### src/rtl/mem_stage_pkg.sv
// Shared types and helpers for the MEM pipeline stage.
package mem_stage_pkg;

  typedef enum logic [1:0] {
    MemByte = 2'b00,
    MemHalf = 2'b01,
    MemWord = 2'b10,
    MemIll  = 2'b11
  } mem_size_t;

  typedef enum logic [1:0] {
    StIdle = 2'b00,
    StReq  = 2'b01,
    StWait = 2'b10
  } state_t;

  localparam logic [1:0] EXC_NONE     = 2'b00;
  localparam logic [1:0] EXC_MISALIGN = 2'b01;
  localparam logic [1:0] EXC_TIMEOUT  = 2'b10;
  localparam logic [1:0] EXC_ILLEGAL  = 2'b11;

  // Byte enables for an access of the given size at the given byte offset.
  function automatic logic [3:0] byte_enables(mem_size_t size, logic [1:0] offset);
    case (size)
      MemByte: byte_enables = 4'b0001 << offset;
      MemHalf: byte_enables = 4'b0011 << {offset[1], 1'b0};
      default: byte_enables = 4'b1111;
    endcase
  endfunction

  // Replicate store data across all lanes so the byte enables pick the right one.
  function automatic logic [31:0] lane_replicate(mem_size_t size, logic [31:0] data);
    case (size)
      MemByte: lane_replicate = {4{data[7:0]}};
      MemHalf: lane_replicate = {2{data[15:0]}};
      default: lane_replicate = data;
    endcase
  endfunction

endpackage

### src/rtl/load_align.sv
// Extracts the addressed byte/half lane from a read word and sign/zero extends it.
module load_align
  import mem_stage_pkg::*;
(
  input  logic [31:0] rdata,
  input  logic [1:0]  addr,
  input  mem_size_t   size,
  input  logic        is_unsigned,
  output logic [31:0] value
);

  logic [7:0]  byte_lane;
  logic [15:0] half_lane;

  assign byte_lane = rdata[{addr, 3'b000} +: 8];
  assign half_lane = addr[1] ? rdata[31:16] : rdata[15:0];

  // Select lane by access size and extend.
  always_comb begin
    value = rdata;
    case (size)
      MemByte: value = {{24{~is_unsigned & byte_lane[7]}}, byte_lane};
      MemHalf: value = {{16{~is_unsigned & half_lane[15]}}, half_lane};
      default: value = rdata;
    endcase
  end

endmodule

### src/rtl/mem_access_stage.sv
// MIPS MEM stage: runs req/gnt/rvalid transactions on the data-memory port and
// hands one registered result per operation to write-back.
module mem_access_stage
  import mem_stage_pkg::*;
#(
  parameter int unsigned TIMEOUT_CYC = 255
) (
  input  logic        clk,
  input  logic        rst,
  input  logic        ex_valid,
  output logic        ex_ready,
  input  logic        mem_read,
  input  logic        mem_write,
  input  logic [1:0]  mem_size,
  input  logic        mem_unsigned,
  input  logic [31:0] alu_out,
  input  logic [31:0] wdata,
  input  logic [4:0]  rd,
  input  logic        reg_write,
  output logic        wb_valid,
  output logic [31:0] wb_result,
  output logic [4:0]  wb_rd,
  output logic        wb_reg_write,
  output logic        exc,
  output logic [1:0]  exc_cause,
  output logic        dmem_req,
  output logic        dmem_we,
  output logic [3:0]  dmem_be,
  output logic [29:0] dmem_addr,
  output logic [31:0] dmem_wdata,
  input  logic        dmem_gnt,
  input  logic        dmem_rvalid,
  input  logic [31:0] dmem_rdata
);

  localparam int unsigned CntW = $clog2(TIMEOUT_CYC + 1);

  state_t          state_q, state_d;
  logic [CntW-1:0] cnt_q, cnt_d;
  logic            wb_valid_q, wb_valid_d;
  logic [31:0]     wb_result_q, wb_result_d;
  logic [4:0]      wb_rd_q, wb_rd_d;
  logic            wb_reg_write_q, wb_reg_write_d;
  logic            exc_q, exc_d;
  logic [1:0]      exc_cause_q, exc_cause_d;
  logic            req_q, req_d;
  logic            we_q, we_d;
  logic [3:0]      be_q, be_d;
  logic [29:0]     addr_q, addr_d;
  logic [31:0]     wdata_q, wdata_d;
  logic            op_reg_write_q, op_reg_write_d;
  mem_size_t       op_size_q, op_size_d;
  logic            op_unsigned_q, op_unsigned_d;
  logic [1:0]      op_lo_q, op_lo_d;

  mem_size_t   size_in;
  logic        is_mem, illegal, misaligned, expire;
  logic [31:0] load_value;

  assign size_in    = mem_size_t'(mem_size);
  assign is_mem     = mem_read | mem_write;
  assign illegal    = is_mem && ((mem_read && mem_write) || size_in == MemIll);
  assign misaligned = is_mem && ((size_in == MemHalf && alu_out[0]) ||
                                 (size_in == MemWord && alu_out[1:0] != 2'b00));
  // Current cycle is the TIMEOUT_CYC-th cycle spent in REQ/WAIT.
  assign expire     = (cnt_q == CntW'(TIMEOUT_CYC - 1));

  load_align u_load_align (
    .rdata       (dmem_rdata),
    .addr        (op_lo_q),
    .size        (op_size_q),
    .is_unsigned (op_unsigned_q),
    .value       (load_value)
  );

  // Next-state, bus and write-back decisions.
  always_comb begin
    state_d        = state_q;
    cnt_d          = cnt_q;
    wb_valid_d     = 1'b0;
    wb_result_d    = wb_result_q;
    wb_rd_d        = wb_rd_q;
    wb_reg_write_d = wb_reg_write_q;
    exc_d          = 1'b0;
    exc_cause_d    = EXC_NONE;
    req_d          = req_q;
    we_d           = we_q;
    be_d           = be_q;
    addr_d         = addr_q;
    wdata_d        = wdata_q;
    op_reg_write_d = op_reg_write_q;
    op_size_d      = op_size_q;
    op_unsigned_d  = op_unsigned_q;
    op_lo_d        = op_lo_q;

    unique case (state_q)
      StIdle: begin
        if (ex_valid) begin
          wb_rd_d     = rd;
          wb_result_d = alu_out;
          if (illegal) begin
            wb_valid_d     = 1'b1;
            exc_d          = 1'b1;
            exc_cause_d    = EXC_ILLEGAL;
            wb_reg_write_d = 1'b0;
          end else if (misaligned) begin
            wb_valid_d     = 1'b1;
            exc_d          = 1'b1;
            exc_cause_d    = EXC_MISALIGN;
            wb_reg_write_d = 1'b0;
          end else if (!is_mem) begin
            wb_valid_d     = 1'b1;
            wb_reg_write_d = reg_write;
          end else begin
            state_d        = StReq;
            cnt_d          = '0;
            req_d          = 1'b1;
            we_d           = mem_write;
            be_d           = byte_enables(size_in, alu_out[1:0]);
            addr_d         = alu_out[31:2];
            wdata_d        = lane_replicate(size_in, wdata);
            op_reg_write_d = reg_write;
            op_size_d      = size_in;
            op_unsigned_d  = mem_unsigned;
            op_lo_d        = alu_out[1:0];
          end
        end
      end
      StReq: begin
        cnt_d = cnt_q + 1'b1;
        // A grant in the expiry cycle still completes normally.
        if (dmem_gnt) begin
          req_d = 1'b0;
          if (we_q) begin
            state_d        = StIdle;
            wb_valid_d     = 1'b1;
            wb_reg_write_d = 1'b0;
          end else begin
            state_d = StWait;
          end
        end else if (expire) begin
          req_d          = 1'b0;
          state_d        = StIdle;
          wb_valid_d     = 1'b1;
          exc_d          = 1'b1;
          exc_cause_d    = EXC_TIMEOUT;
          wb_reg_write_d = 1'b0;
        end
      end
      StWait: begin
        cnt_d = cnt_q + 1'b1;
        if (dmem_rvalid) begin
          state_d        = StIdle;
          wb_valid_d     = 1'b1;
          wb_result_d    = load_value;
          wb_reg_write_d = op_reg_write_q;
        end else if (expire) begin
          state_d        = StIdle;
          wb_valid_d     = 1'b1;
          exc_d          = 1'b1;
          exc_cause_d    = EXC_TIMEOUT;
          wb_reg_write_d = 1'b0;
        end
      end
      default: state_d = StIdle;
    endcase
  end

  // State and output registers with synchronous reset.
  always_ff @(posedge clk) begin
    if (rst) begin
      state_q        <= StIdle;
      cnt_q          <= '0;
      wb_valid_q     <= 1'b0;
      wb_result_q    <= '0;
      wb_rd_q        <= '0;
      wb_reg_write_q <= 1'b0;
      exc_q          <= 1'b0;
      exc_cause_q    <= EXC_NONE;
      req_q          <= 1'b0;
      we_q           <= 1'b0;
      be_q           <= '0;
      addr_q         <= '0;
      wdata_q        <= '0;
      op_reg_write_q <= 1'b0;
      op_size_q      <= MemByte;
      op_unsigned_q  <= 1'b0;
      op_lo_q        <= '0;
    end else begin
      state_q        <= state_d;
      cnt_q          <= cnt_d;
      wb_valid_q     <= wb_valid_d;
      wb_result_q    <= wb_result_d;
      wb_rd_q        <= wb_rd_d;
      wb_reg_write_q <= wb_reg_write_d;
      exc_q          <= exc_d;
      exc_cause_q    <= exc_cause_d;
      req_q          <= req_d;
      we_q           <= we_d;
      be_q           <= be_d;
      addr_q         <= addr_d;
      wdata_q        <= wdata_d;
      op_reg_write_q <= op_reg_write_d;
      op_size_q      <= op_size_d;
      op_unsigned_q  <= op_unsigned_d;
      op_lo_q        <= op_lo_d;
    end
  end

  assign ex_ready     = (state_q == StIdle);
  assign wb_valid     = wb_valid_q;
  assign wb_result    = wb_result_q;
  assign wb_rd        = wb_rd_q;
  assign wb_reg_write = wb_reg_write_q;
  assign exc          = exc_q;
  assign exc_cause    = exc_cause_q;
  assign dmem_req     = req_q;
  assign dmem_we      = we_q;
  assign dmem_be      = be_q;
  assign dmem_addr    = addr_q;
  assign dmem_wdata   = wdata_q;

endmodule
### config.mk
export PLATFORM = ihp-sg13g2
export DESIGN_NAME = mem_access_stage
export DESIGN_NICKNAME = d
export VERILOG_FILES = /design/src/rtl/mem_stage_pkg.sv /design/src/rtl/load_align.sv /design/src/rtl/mem_access_stage.sv
export SDC_FILE = /design/constraint.sdc
export NUM_CORES = 1
export LEC_CHECK = 0
export ABC_AREA = 1
export BUFFER_PORTS_ARGS = -buffer_cell sg13g2_buf_4
export CORE_ASPECT_RATIO = 0.6
export CORE_MARGIN = 20
export CORE_UTILIZATION = 57
export CTS_CLUSTER_SIZE = 8
export DETAILED_ROUTE_END_ITERATION = 7
export MAX_ROUTING_LAYER = Metal4
export PLACE_DENSITY = 0.89
export SYNTH_ARGS = -nofsm -noshare
export SYNTH_HDL_FRONTEND = slang
export SYNTH_SLANG_ARGS = --single-unit
### constraint.sdc
create_clock -name clk -period 2.7 [get_ports clk]
set_clock_uncertainty 0.1 [all_clocks]
set_input_delay 0.54 -clock clk [delete_from_list [all_inputs] [get_ports clk]]
set_output_delay 0.54 -clock clk [all_outputs]
set_load 0.01 [all_outputs]
; Yosys cells after proc, flatten, opt, wreduce, memory -nomap -nowiden
; Cells that the tools add are included.
[totals]
register_bits = 126
inputBits = 112
out_inout_bits = 111
word_cells = 124
[classes]
addsub = 1
eq_ne = 15
shift = 3
mux = 59
bitwise = 6
n_reduce_logical = 23
[op_table]
columns = cell, n
row1 = $pmux 32 s2, 3
row2 = $mux 32, 2
row3 = $mux 8, 4
row4 = $shiftx 32x6->8, 1
row5 = $mux 1, 28
row6 = $mux 2, 13
row7 = $mux 16, 1
row8 = $pmux 8 s2, 1
row9 = $pmux 2 s3, 2
row10 = $reduce_and 5->1, 2
row11 = $pmux 1 s3, 3
row12 = $add 8x1->8 const B, 1
row13 = $eq 8x8->1 const B, 1
row14 = $ne 2x2->1 const B, 4
row15 = $pmux 4 s2, 1
row16 = $reduce_and 4->1, 2
row17 = $reduce_bool 2->1, 4
row18 = $eq 2x1->1 const B, 3
row19 = $eq 2x2->1 const B, 3
row20 = $logic_not 2->1, 3
row21 = $ne 3x3->1 const B, 2
row22 = $reduce_and 6->1, 1
row23 = $logic_and 1x1->1, 5
row24 = $ne 4x2->1 const B, 1
row25 = other kinds (12), 16

; Logic depth before layout (Yosys ltp)
; Gate-level depths: netlist (run 1).
[depth]
depth_word = 8
mapped_depth = 12
ltp_nobuf = 10

; Hierarchy
; A second synthesis (run 1) with hierarchy kept.
[unflattened]
cells_unflattened = 845
area_unflattened_um2 = 12468.3
[by_module_without_submodules]
columns = mod, instances, cells_each, area_each_um2, seq_area_each_um2
row1 = mem_access_stage, 1, 706, 11183.9, 6172.6
row2 = load_align, 1, 139, 1284.3, 0.0

; Worst setup path before layout (run 1)
; OpenSTA, ideal clock, no wires.
[synth_timing]
kind = input-to-reg
from = input mem_write
to = register addr_q[23], in the netlist dmem_addr[23]
setup_time_ns = 0.122
t_arrival_ns = 1.315
required_ns = 2.478
slack_ns = 1.163
path_stages = 11
n_path_buf = 4
path_cell_list = nor2_2 -> inv_1 -> a21oi_2 -> nand2_2 -> inv_2 -> nand3_1 -> buf_4 -> buf_16 -> buf_8 -> buf_16 -> a21oi_2
[synth_via]
elab_chain_len = 5
word_cells_on_any_way = 8
classes_between = bitwise: 3 / reduce/logical: 5
[synth_rtl]
columns = item, line_no
row1 = from (decl), mem_access_stage.sv:13  ; input logic mem_write,
row2 = $logic_and 1x1->1, mem_access_stage.sv:62  ; assign illegal = is_mem && ((mem_read && mem_write) || size_in == MemIll);
row3 = $logic_or 1x1->1, mem_access_stage.sv:62
row4 = $logic_and 1x1->1, mem_access_stage.sv:62
row5 = $not 1->1 (no line), --
row6 = $reduce_and 5->1 (no line) *, --
row7 = to (signal assigned), mem_access_stage.sv:201  ; addr_q <= addr_d;
row8 = to (decl), mem_access_stage.sv:49  ; logic [29:0] addr_q, addr_d;
; Every way passes the cells marked *; elsewhere a longest branch is shown, timed or not.
; A chain may end at the register's enable or synchronous reset.

; Final worst setup path (run 1)
[layout_timing]
from = input mem_size[1]
to = register wdata_q[31], in the netlist dmem_wdata[31]
[layout_via]
elab_chain_len = 6
word_cells_on_any_way = 14
classes_between = eq/ne: 3 / mux: 1 / bitwise: 2 / reduce/logical: 8
[layout_rtl]
columns = item, line_no
row1 = from (decl), mem_access_stage.sv:14  ; input logic [1:0] mem_size,
row2 = $eq 2x1->1 or $eq 2x2->1 (tied branches), "mem_stage_pkg.sv:33, mem_access_stage.sv:63, mem_access_stage.sv:64"
row3 = $logic_and 1x1->1 (on tied branches), "mem_access_stage.sv:63, mem_access_stage.sv:64"
row4 = $logic_or 1x1->1, mem_access_stage.sv:63  ; assign misaligned = is_mem && ((size_in == MemHalf && alu_out[0]) ||
row5 = $logic_and 1x1->1, mem_access_stage.sv:63
row6 = $not 1->1 (no line), --
row7 = $reduce_and 5->1 (no line), --
row8 = to (signal assigned), mem_access_stage.sv:202  ; wdata_q <= wdata_d;
row9 = to (decl), mem_access_stage.sv:50  ; logic [31:0] wdata_q, wdata_d;
; Parallel ways exist; a longest one is shown, timed or not.

==> flow_metrics.env, run 1 <==
export IMPL_outcome="finished with violations"
export IMPL_violations="max-fanout violations"
export IMPL_die_width_um=229
export IMPL_layout_drive_gt1_share=0.251
export IMPL_synth_seq_area_share=0.505
export IMPL_synth_top_area_cell="dfrbpq_1"
export IMPL_synth_cell_types=29
export IMPL_cts_root_buffer="buf_8"
export IMPL_cts_sinks=126
export IMPL_use_metal3=0.227
export IMPL_worst_slew_pin_slew_ns=0.595
export IMPL_antenna_cells=0
export IMPL_wl_mm=35.9
export IMPL_metal4_wirelength_mm=1.68
export IMPL_crit_end="dmem_wdata[31]"
export IMPL_gr_usage_metal2=0.319
export IMPL_post_dp_hpwl_mm=28.1
export IMPL_p_seq_frac=0.464
export IMPL_drv_fanout=1
export IMPL_syn_inst=788
export IMPL_ant_nets=0
export IMPL_drc=0
export IMPL_metal3_length_mm=16.9
export IMPL_port_buffers=222
export IMPL_grt_busiest_layer="Metal2"
export IMPL_timing_setup_tns_ns=0
export IMPL_drv_cap=0
export IMPL_fmax_ghz=0.483
export IMPL_grt_setup_unrepaired="false"
export IMPL_cts_max_level=5
export IMPL_grt_max_degree=17
export IMPL_grt_total_usage=0.186
export IMPL_grt_pass1_vias=7388
export IMPL_grt_pass1_wl_mm=53.7
export IMPL_slew_violations=0
export IMPL_crit_path_end_kind="register"
export IMPL_final_core_util=0.860
export IMPL_clkPwrFrac=0.410
export IMPL_power_density_nw_per_um2=340
export IMPL_wl_metal2_mm=17.3
export IMPL_syn_avg_cell_area_um2=15.5
export IMPL_antenna_found_initial=0
export IMPL_gr_total_overflow=0
export IMPL_vias_per_cell=5.91
export IMPL_vias=7190
export IMPL_gp_congestion=0.714
export IMPL_syn_to_final_growth_pct=45.6
export IMPL_r2r_start="state_q[0]"
export IMPL_swShare=0.200
export IMPL_clkTransAtPathRegs_ns=0.02
export IMPL_cts_buffers=49
export IMPL_yosys_warnings=1
export IMPL_stdcell_count=1216
export IMPL_start_util=0.591
export IMPL_switchingPower_mw=1.21
export IMPL_ys_seq_elements=126
export IMPL_use_metal4=0.00300
export IMPL_worst_slack_ns=0.628
export IMPL_dp_cells=1165
export IMPL_final_setup_viol_count=0
export IMPL_power_leakage_nw=354
export IMPL_hold_violations=0
export IMPL_rows=29
export IMPL_worstRegToRegCells=9
export IMPL_yosysTopAreaCellShare=0.505
export IMPL_start_kind="input pin"
export IMPL_comb_power_share=0.126
export IMPL_crit_arrival_ns=2.20
export IMPL_cts_hold_buf=0
export IMPL_period_minus_slack_ns=2.07
export IMPL_cts_resized=0
export IMPL_r2r_end="dmem_wdata[31]"
export IMPL_n_tap_cell=0
export IMPL_irDropWorstVdd_uv=5120
export IMPL_die_area_um2=35100
export IMPL_chipHeight_um=153
export IMPL_critPathMaxFanout=8
export IMPL_cts_setup_buffers=0
export IMPL_cp_required_ns=2.83
export IMPL_drt_initial_drc_count=514
export IMPL_finalNetCount=1328
export IMPL_clock_latency_ns=0.37
export IMPL_drtPass1Iterations=6
export IMPL_cts_tree="built"
export IMPL_place_ws_ns=0.336
export IMPL_r2r_slack_ns=0.69
export IMPL_clk_path_buf_depth=3
export IMPL_critPathKind="input pin to register"
export IMPL_period_share=0.768
export IMPL_max_slew_margin=0.763
export IMPL_route_detailed_wl_per_inst_um=29.5
export IMPL_min_path_type="register to register"
export IMPL_crit_start="mem_size[1]"
export IMPL_syn_cell_area_um2=12200
export IMPL_coreArea_um2=20700
export IMPL_ys_top_cells_by_area="dfrbpq_1 (51%), a21oi_1 (12%), o21ai_1 (11%), inv_1 (3.5%), nand3_1 (3.4%)"
export IMPL_io_pins=223
export IMPL_internal_power_mw=4.84
-- layer usage --
layer | up-vias | share of wire
Metal3 | 295 | 0.47
Metal2 | 3345 | 0.48
Metal1 | 3550 | -
Metal5 | - | 0
Metal4 | 0 | 0.047
-- cell usage in the layout, fill, tap and decap left out --
cell / count
buf_4: 222
a21oi_1: 156
o21ai_1: 148
dfrbpq_1: 126
tiehi: 126
buf_1: 86
inv_1: 80
nand2_1: 48
nand3_1: 46
nor2_1: 42
buf_8: 35
a22oi_1: 16
buf_16: 16
mux2_1: 11
a21oi_2: 11
nand2_2: 9
nor2b_1: 8
a221oi_1: 6
nor2_2: 5
inv_4: 4
nand2b_1: 4
nand4_1: 3
inv_2: 2
nor4_1: 1
and3_1: 1
nand3b_1: 1
and2_1: 1
a21o_1: 1
buf_2: 1
-- critical path: stages --
cell	delay [ns]
buf_4	0.08
buf_1	0.14
inv_2	0.07
nand2_2	0.11
nand3_1	0.11
nand2_2	0.08
inv_2	0.04
nand3_1	0.31
inv_4	0.12
buf_1	0.19
buf_1	0.19
o21ai_1	0.11
a21oi_1	0.11
-- synthesized netlist by cell type, drive strengths merged --
cell    instances
a22oi          16
and2            1
mux2           11
nor2b           8
buf            59
o21ai         148
a21o            1
nand3b          1
nor4            1
and3            1
a21oi         167
inv            84
nand2b          4
tiehi           1
nand4           3
nor2           47
a221oi          6
nand2          57
nand3          46
dfrbpq        126
-- power by group through the flow --
stage	registers [mW]	clock network [mW]	logic, mW
3_5_place_dp	2.83	0	0.734
2_1_floorplan	2.83	0	0.345
6_report	2.81	2.48	0.763
5_1_grt	2.82	2.58	0.824
4_1_cts	2.81	2.48	0.750
3_3_place_gp	2.82	0	0.712
-- sequential cells by signal, indices dropped and copies added, names as in the netlist --
name            flops
wb_valid            1
exc                 1
dmem_we             1
wb_rd               5
exc_cause           2
wb_result          32
wb_reg_write        1
op_size_q           2
op_unsigned_q       1
op_lo_q             2
cnt_q               8
dmem_addr          30
dmem_be             4
dmem_req            1
state_q             2
op_reg_write_q      1
dmem_wdata         32
-- layout make-up --
cell class,count,area (µm²)
clock inverters,2,10.9
tie cells,126,914
repair buffers,311,3900
flip-flops and latches,126,6170
multi-input cells,518,4800
clock buffers,49,1500
inverters,84,483
fillers,698,2890
-- metrics by stage --
stage / instance area, µm² / hold WS [ns] / power [mW]
global route: 17800 / 0.203 / 6.22
CTS: 17800 / 0.192 / 6.04
global placement: 16300 / 0.179 / 3.53
floorplan: 13100 / 0.170 / 3.18
detailed placement: 16300 / 0.181 / 3.56
finish: 17800 / 0.192 / 6.05
-- cells by family (layout without fill, tap and decap cells) --
| family | count (synthesis) | in the layout | synth area share |
|---|---|---|---|
| buffers and inverters | 143 | 446 | 0.101 |
| multiplexers | 11 | 11 | 0.0163 |
| other | 1 | 126 | 0.000594 |
| flip-flops | 126 | 126 | 0.505 |
| AND/OR/NAND/NOR | 169 | 169 | 0.115 |
| AO/OA/AOI/OAI | 338 | 338 | 0.261 |
-- worst min-delay path by stage --
stage                               end           from  cells after the start
after floorplan                cnt_q[3]       cnt_q[3]                      2
after global placement         wb_rd[1]       wb_rd[1]                      2
after detailed placement   dmem_addr[6]   dmem_addr[6]                      2
after CTS                 dmem_addr[18]  dmem_addr[18]                      2
after global routing           dmem_req            rst                      2
final                     dmem_addr[16]  dmem_addr[16]                      2
Power figures use the tool's default switching activity.
==> run 2: changes to the inputs <==
--- a/config.mk
+++ b/config.mk
@@ -9,11 +9,11 @@
 export BUFFER_PORTS_ARGS = -buffer_cell sg13g2_buf_4
 export CORE_ASPECT_RATIO = 0.6
 export CORE_MARGIN = 20
-export CORE_UTILIZATION = 57
+export CORE_UTILIZATION = 53
 export CTS_CLUSTER_SIZE = 8
 export DETAILED_ROUTE_END_ITERATION = 7
 export MAX_ROUTING_LAYER = Metal4
-export PLACE_DENSITY = 0.89
+export PLACE_DENSITY = 0.83
 export SYNTH_ARGS = -nofsm -noshare
 export SYNTH_HDL_FRONTEND = slang
 export SYNTH_SLANG_ARGS = --single-unit
==> constraint.sdc (replaced) <==
create_clock -name clk -period 1.93 [get_ports clk]
set_clock_uncertainty 0.1 [all_clocks]
set_input_delay 0.386 -clock clk [delete_from_list [all_inputs] [get_ports clk]]
set_output_delay 0.386 -clock clk [all_outputs]
set_load 0.01 [all_outputs]
==> flow_metrics.env, run 2 (synthesis gave the netlist of run 1 again) <==
export IMPL_power_density_nw_per_um2=474
export IMPL_cts_tree="built"
export IMPL_crit_arrival_ns=1.91
export IMPL_outcome="finished with violations"
export IMPL_drv_fanout=1
export IMPL_vias_per_cell=5.74
export IMPL_rows=30
export IMPL_grt_pass1_vias=7502
export IMPL_antenna_found_initial=0
export IMPL_irDropWorstVdd_uv=8450
export IMPL_period_share=0.924
export IMPL_final_cell_mix="buf_4 (223), a21oi_1 (156), o21ai_1 (148)"
export IMPL_fmax_ghz=0.561
export IMPL_cts_buffers=49
export IMPL_period_minus_slack_ns=1.78
export IMPL_post_dp_hpwl_mm=27.7
export IMPL_drtPass1Iterations=4
export IMPL_slew_violations=0
export IMPL_route_detailed_wl_per_inst_um=29.1
export IMPL_crit_path_end_kind="register"
export IMPL_cts_max_level=5
export IMPL_critPathKind="register to register"
export IMPL_fill_cells=876
export IMPL_port_buffers=222
export IMPL_vias=7045
export IMPL_start_util=0.551
export IMPL_max_slew_margin=0.852
export IMPL_syn_to_final_growth_pct=46.5
export IMPL_finalNetCount=1340
export IMPL_cts_root_buffer="buf_8"
export IMPL_power_mw=8.48
export IMPL_clock_latency_ns=0.36
export IMPL_switchingPower_mw=1.71
export IMPL_gr_total_overflow=0
export IMPL_cp_required_ns=2.06
export IMPL_io_pins=223
export IMPL_violations="max-fanout violations"
export IMPL_crit_end="dmem_addr[10]"
export IMPL_multi_input_area_um2=4800
export IMPL_grt_max_degree=17
export IMPL_critPathMaxFanout=7
export IMPL_seqCellArea_um2=6170
export IMPL_cts_sinks=126
export IMPL_die_area_um2=37200
export IMPL_worst_slew_pin_slew_ns=0.371
export IMPL_p_seq_frac=0.463
export IMPL_gp_congestion=0.701
export IMPL_coreArea_um2=22200
export IMPL_crit_start="state_q[0]"
export IMPL_drv_cap=0
export IMPL_grt_setup_unrepaired="false"
export IMPL_wl_mm=35.7
export IMPL_grt_total_usage=0.176
export IMPL_worstRegToRegCells=9
export IMPL_drt_initial_drc_count=431
export IMPL_ant_nets=0
export IMPL_hold_violations=0
export IMPL_final_setup_viol_count=0
export IMPL_antenna_cells=0
export IMPL_power_leakage_nw=429
export IMPL_cts_hold_buf=0
export IMPL_clkPwrFrac=0.411
export IMPL_cts_resized=0
export IMPL_min_delay_path_depth=2
export IMPL_timing_setup_tns_ns=0
export IMPL_cts_setup_buffers=0
export IMPL_chipHeight_um=158
export IMPL_min_path_type="input pin to register"
export IMPL_layout_drive_gt1_share=0.256
export IMPL_internal_power_mw=6.77
export IMPL_r2r_start="state_q[0]"
export IMPL_comb_power_share=0.126
export IMPL_die_width_um=236
export IMPL_n_tap_cell=0
export IMPL_start_kind="register"
export IMPL_r2r_slack_ns=0.15
export IMPL_swShare=0.201
export IMPL_r2r_end="dmem_addr[10]"
export IMPL_clkTransAtPathRegs_ns=0.02
export IMPL_drc=0
export IMPL_clk_path_buf_depth=3
export IMPL_grt_pass1_wl_mm=53.1
export IMPL_final_common_cell="buf_4"
-- run 2: area by class of cell --
class / instances / share of cell area
clock inverter: 2 / 0.000608
multi-input combinational: 518 / 0.268
clock buffer: 49 / 0.0840
sequential: 126 / 0.345
timing repair buffer: 323 / 0.224
inverter: 84 / 0.0270
tie: 126 / 0.0511
-- run 2: worst min path at each step --
stage                    end  slack [ns]           from
3_3_place_gp    dmem_addr[0]        0.18   dmem_addr[0]
6_report            dmem_req        0.07            rst
4_1_cts             dmem_req        0.06            rst
2_1_floorplan       cnt_q[3]        0.17       cnt_q[3]
5_1_grt             dmem_req        0.06            rst
3_5_place_dp   dmem_addr[19]        0.18  dmem_addr[19]
-- run 2: per-stage QoR --
step                hold WS, ns  instances   util  worst slack (ns)  cell area, µm²
floorplan                 0.170        913      -             0.547           13100
global placement          0.180       1175  0.739             0.147           16400
detailed placement        0.182       1177  0.739            0.0547           16400
finish                   0.0748       1228  0.808             0.146           17900
global route             0.0552       1228  0.808            0.0700           17900
CTS                      0.0569       1228  0.808             0.166           17900
-- run 2: power by group through the flow --
stage,registers [mW],logic (mW),clock network (mW)
finish,3.93,1.07,3.48
global route,3.94,1.16,3.60
CTS,3.93,1.06,3.47
detailed placement,3.95,1.04,0
global placement,3.94,1.02,0
floorplan,3.96,0.482,0
-- run 2: per-layer routing --
layer | GRT usage | up-vias | wire, µm
Metal1 | - | 3559 | -
Metal2 | 0.294 | 3296 | 17500
Metal3 | 0.219 | 190 | 17000
Metal4 | 0.00158 | 0 | 1180
Metal5 | - | - | 0
-- run 2: critical path: stages, from the launching register on --
cell      delay (ns)
dfrbpq_1        0.23
nor2_2          0.09
nand2_2         0.14
inv_1           0.11
nand3_1         0.17
buf_1           0.20
buf_2           0.17
buf_1           0.16
o21ai_1         0.18
a21oi_1         0.09
==> run 3: changes to the inputs <==
--- a/config.mk
+++ b/config.mk
@@ -5,15 +5,14 @@
 export SDC_FILE = /design/constraint.sdc
 export NUM_CORES = 1
 export LEC_CHECK = 0
-export ABC_AREA = 1
 export BUFFER_PORTS_ARGS = -buffer_cell sg13g2_buf_4
 export CORE_ASPECT_RATIO = 0.6
 export CORE_MARGIN = 20
-export CORE_UTILIZATION = 53
+export CORE_UTILIZATION = 54
 export CTS_CLUSTER_SIZE = 8
 export DETAILED_ROUTE_END_ITERATION = 7
 export MAX_ROUTING_LAYER = Metal4
-export PLACE_DENSITY = 0.83
+export PLACE_DENSITY = 0.84
 export SYNTH_ARGS = -nofsm -noshare
 export SYNTH_HDL_FRONTEND = slang
 export SYNTH_SLANG_ARGS = --single-unit
==> flow_metrics.env, run 3 <==
export IMPL_outcome="finished with violations"
export IMPL_violations="max-fanout violations"
export IMPL_period_share=0.961
export IMPL_crit_path_end_kind="register"
export IMPL_rows=31
export IMPL_muxShareOfSynthArea=0.0307
export IMPL_coreArea_um2=23500
export IMPL_metal4_wirelength_mm=1.28
export IMPL_worstPathCellList="buf_2 -> nor2b_1 -> nand3_1 -> a221oi_1 -> nor4_1"
export IMPL_ant_nets=0
export IMPL_synth_most_common_cell="dfrbpq_1"
export IMPL_grt_pass1_vias=7374
export IMPL_min_path_type="input pin to register"
export IMPL_crit_arrival_ns=1.99
export IMPL_grt_pass1_wl_mm=52.3
export IMPL_layout_drive_gt1_share=0.322
export IMPL_min_from="alu_out[17]"
export IMPL_metal3_length_mm=16.7
export IMPL_dr_max_layer_used="Metal4"
export IMPL_synthXorXnorAreaFrac=0.00222
export IMPL_cts_hold_buf=0
export IMPL_slew_violations=0
export IMPL_syn_to_final_growth_pct=40.4
export IMPL_synth_top_area_cell="dfrbpq_1"
export IMPL_n_tap_cell=0
export IMPL_ys_top_cells_by_area="dfrbpq_1 (47%), nand2_1 (5.9%), a21oi_2 (5.5%), a21oi_1 (5.3%), o21ai_1 (5.0%)"
export IMPL_critPathKind="register to register"
export IMPL_hold_violations=0
export IMPL_cts_max_level=5
export IMPL_syn_inst=805
export IMPL_hold_path_end="dmem_addr[15]"
export IMPL_synth_seq_area_share=0.471
export IMPL_cts_sinks=126
export IMPL_worstRegToRegCells=5
export IMPL_yosys_warnings=1
export IMPL_drtPass1Iterations=4
export IMPL_synth_comb_area_leader="simple AND/OR/NAND/NOR gates"
export IMPL_vias_per_cell=5.72
export IMPL_final_setup_viol_count=0
export IMPL_power_leakage_nw=476
export IMPL_period_minus_slack_ns=1.85
export IMPL_cts_root_buffer="buf_8"
export IMPL_fmax_ghz=0.539
export IMPL_clk_path_buf_depth=3
export IMPL_critPathMaxFanout=8
export IMPL_drt_initial_drc_count=415
export IMPL_post_dp_hpwl_mm=28.4
export IMPL_power_mw=7.93
export IMPL_cp_required_ns=2.06
export IMPL_power_density_nw_per_um2=431
export IMPL_ys_flop_type="dfrbpq_1"
export IMPL_stdcell_count=1214
export IMPL_synthTopCellsByCount="dfrbpq_1 (126), nand2_1 (106), a21oi_1 (77), o21ai_1 (72), nor2_1 (57)"
export IMPL_irDropWorstVdd_uv=8500
export IMPL_max_slew_margin=0.821
export IMPL_worst_slew_pin_slew_ns=0.449
export IMPL_ys_seq_elements=126
export IMPL_clkTransAtPathRegs_ns=0.02
export IMPL_slowest_stage="nand3_1"
export IMPL_die_width_um=241
export IMPL_antenna_cells=0
export IMPL_drv_fanout=1
export IMPL_cts_setup_buffers=0
export IMPL_gr_total_overflow=0
export IMPL_drv_cap=0
export IMPL_min_delay_path_depth=3
export IMPL_grt_max_degree=17
export IMPL_grt_total_usage=0.163
export IMPL_r2r_end="wb_result[10]"
export IMPL_wl_mm=34.9
export IMPL_grt_setup_unrepaired="false"
export IMPL_r2r_slack_ns=0.08
export IMPL_start_util=0.557
export IMPL_synth_simple_area_share=0.221
export IMPL_yosysTopAreaCellShare=0.471
export IMPL_cts_buffers=49
export IMPL_syn_avg_cell_area_um2=16.3
export IMPL_timing_setup_tns_ns=0
export IMPL_final_common_cell="buf_4"
export IMPL_antenna_found_initial=0
export IMPL_io_pins=223
export IMPL_fill_cells=997
export IMPL_clock_latency_ns=0.37
export IMPL_vias=6941
export IMPL_synth_compound_area_frac=0.187
export IMPL_start_kind="register"
export IMPL_cts_resized=0
export IMPL_wl_metal2_mm=16.9
export IMPL_syn_cell_area_um2=13100
export IMPL_final_cell_mix="buf_4 (223), dfrbpq_1 (126), tiehi (126)"
export IMPL_synth_cell_types=36
export IMPL_critPathMaxStageDelay_ns=0.43
export IMPL_route_detailed_wl_per_inst_um=28.7
export IMPL_dp_cells=1163
export IMPL_r2r_start="state_q[1]"
export IMPL_cts_tree="built"
export IMPL_drc=0
export IMPL_gp_congestion=0.709
export IMPL_die_area_um2=38700
export IMPL_finalNetCount=1326
export IMPL_chipHeight_um=161
export IMPL_port_buffers=222
run 3: cell count changes in the layout (fill, tap and decap cells not counted), moves of 9 or more:
cell	previous run	this run
buf_1	89	73
nand3_1	46	10
a22oi_1	16	5
nor3_1	0	43
a21oi_1	156	77
nor2_1	42	57
o21ai_1	148	72
nor4_1	1	10
nand2_1	48	106
and2_1	1	17
nand2_2	9	52
a21oi_2	11	50
inv_1	80	22
a21o_1	1	10
run 3: metal layers:
metal	up-vias	global-route usage
Metal5	-	-
Metal4	0	0.00271
Metal3	245	0.203
Metal2	3157	0.272
Metal1	3539	-
run 3: report_power, final:
part           internal (mW)  switching, mW
registers               3.69         0.0513
logic                  0.352          0.382
clock network           2.46           1.00
run 3: cells by family after synthesis:
logic type | count (synthesis)
compound gates | 227
xor+xnor | 2
buf+inv | 95
flops | 126
mux | 20
other cells | 1
simple gates | 334
run 3: cell type report:
class / instances / area, µm² / area share
flip-flops and latches: 126 / 6170 / 0.336
multi-input cells: 583 / 5770 / 0.314
repair buffers: 306 / 3890 / 0.211
clock buffers: 49 / 1500 / 0.0818
tie cells: 126 / 914 / 0.0497
inverters: 22 / 127 / 0.00691
clock inverters: 2 / 10.9 / 0.000592
run 3: through the flow:
| step | area [µm²] | utilization | worst slack (ns) | hold slack (ns) |
|---|---|---|---|---|
| floorplan | 14000 | - | 0.451 | 0.185 |
| global placement | 16900 | 0.718 | 0.147 | 0.176 |
| detailed placement | 16900 | 0.718 | 0.159 | 0.181 |
| CTS | 18400 | 0.782 | 0.175 | 0.0617 |
| global route | 18400 | 0.782 | 0.00931 | 0.0583 |
| finish | 18400 | 0.782 | 0.0755 | 0.0842 |
run 3: how the worst max path moves through the flow:
stage,startpoint,end,slack [ns],cells after the start
floorplan,mem_size[0],op_lo_q[1],0.45,10
global placement,state_q[1],wb_result[10],0.15,5
global route,state_q[1],wb_result[10],0.009,5
finish,state_q[1],wb_result[10],0.08,5
CTS,state_q[1],wb_result[10],0.18,5
detailed placement,state_q[1],wb_result[10],0.16,5
run 3: worst max-delay path: cells and delay by family, from the launching register on:
kind            cells  cell delay (ns)
compound gates      1             0.33
simple gates        3             0.88
flops               1             0.26
buf+inv             1             0.15
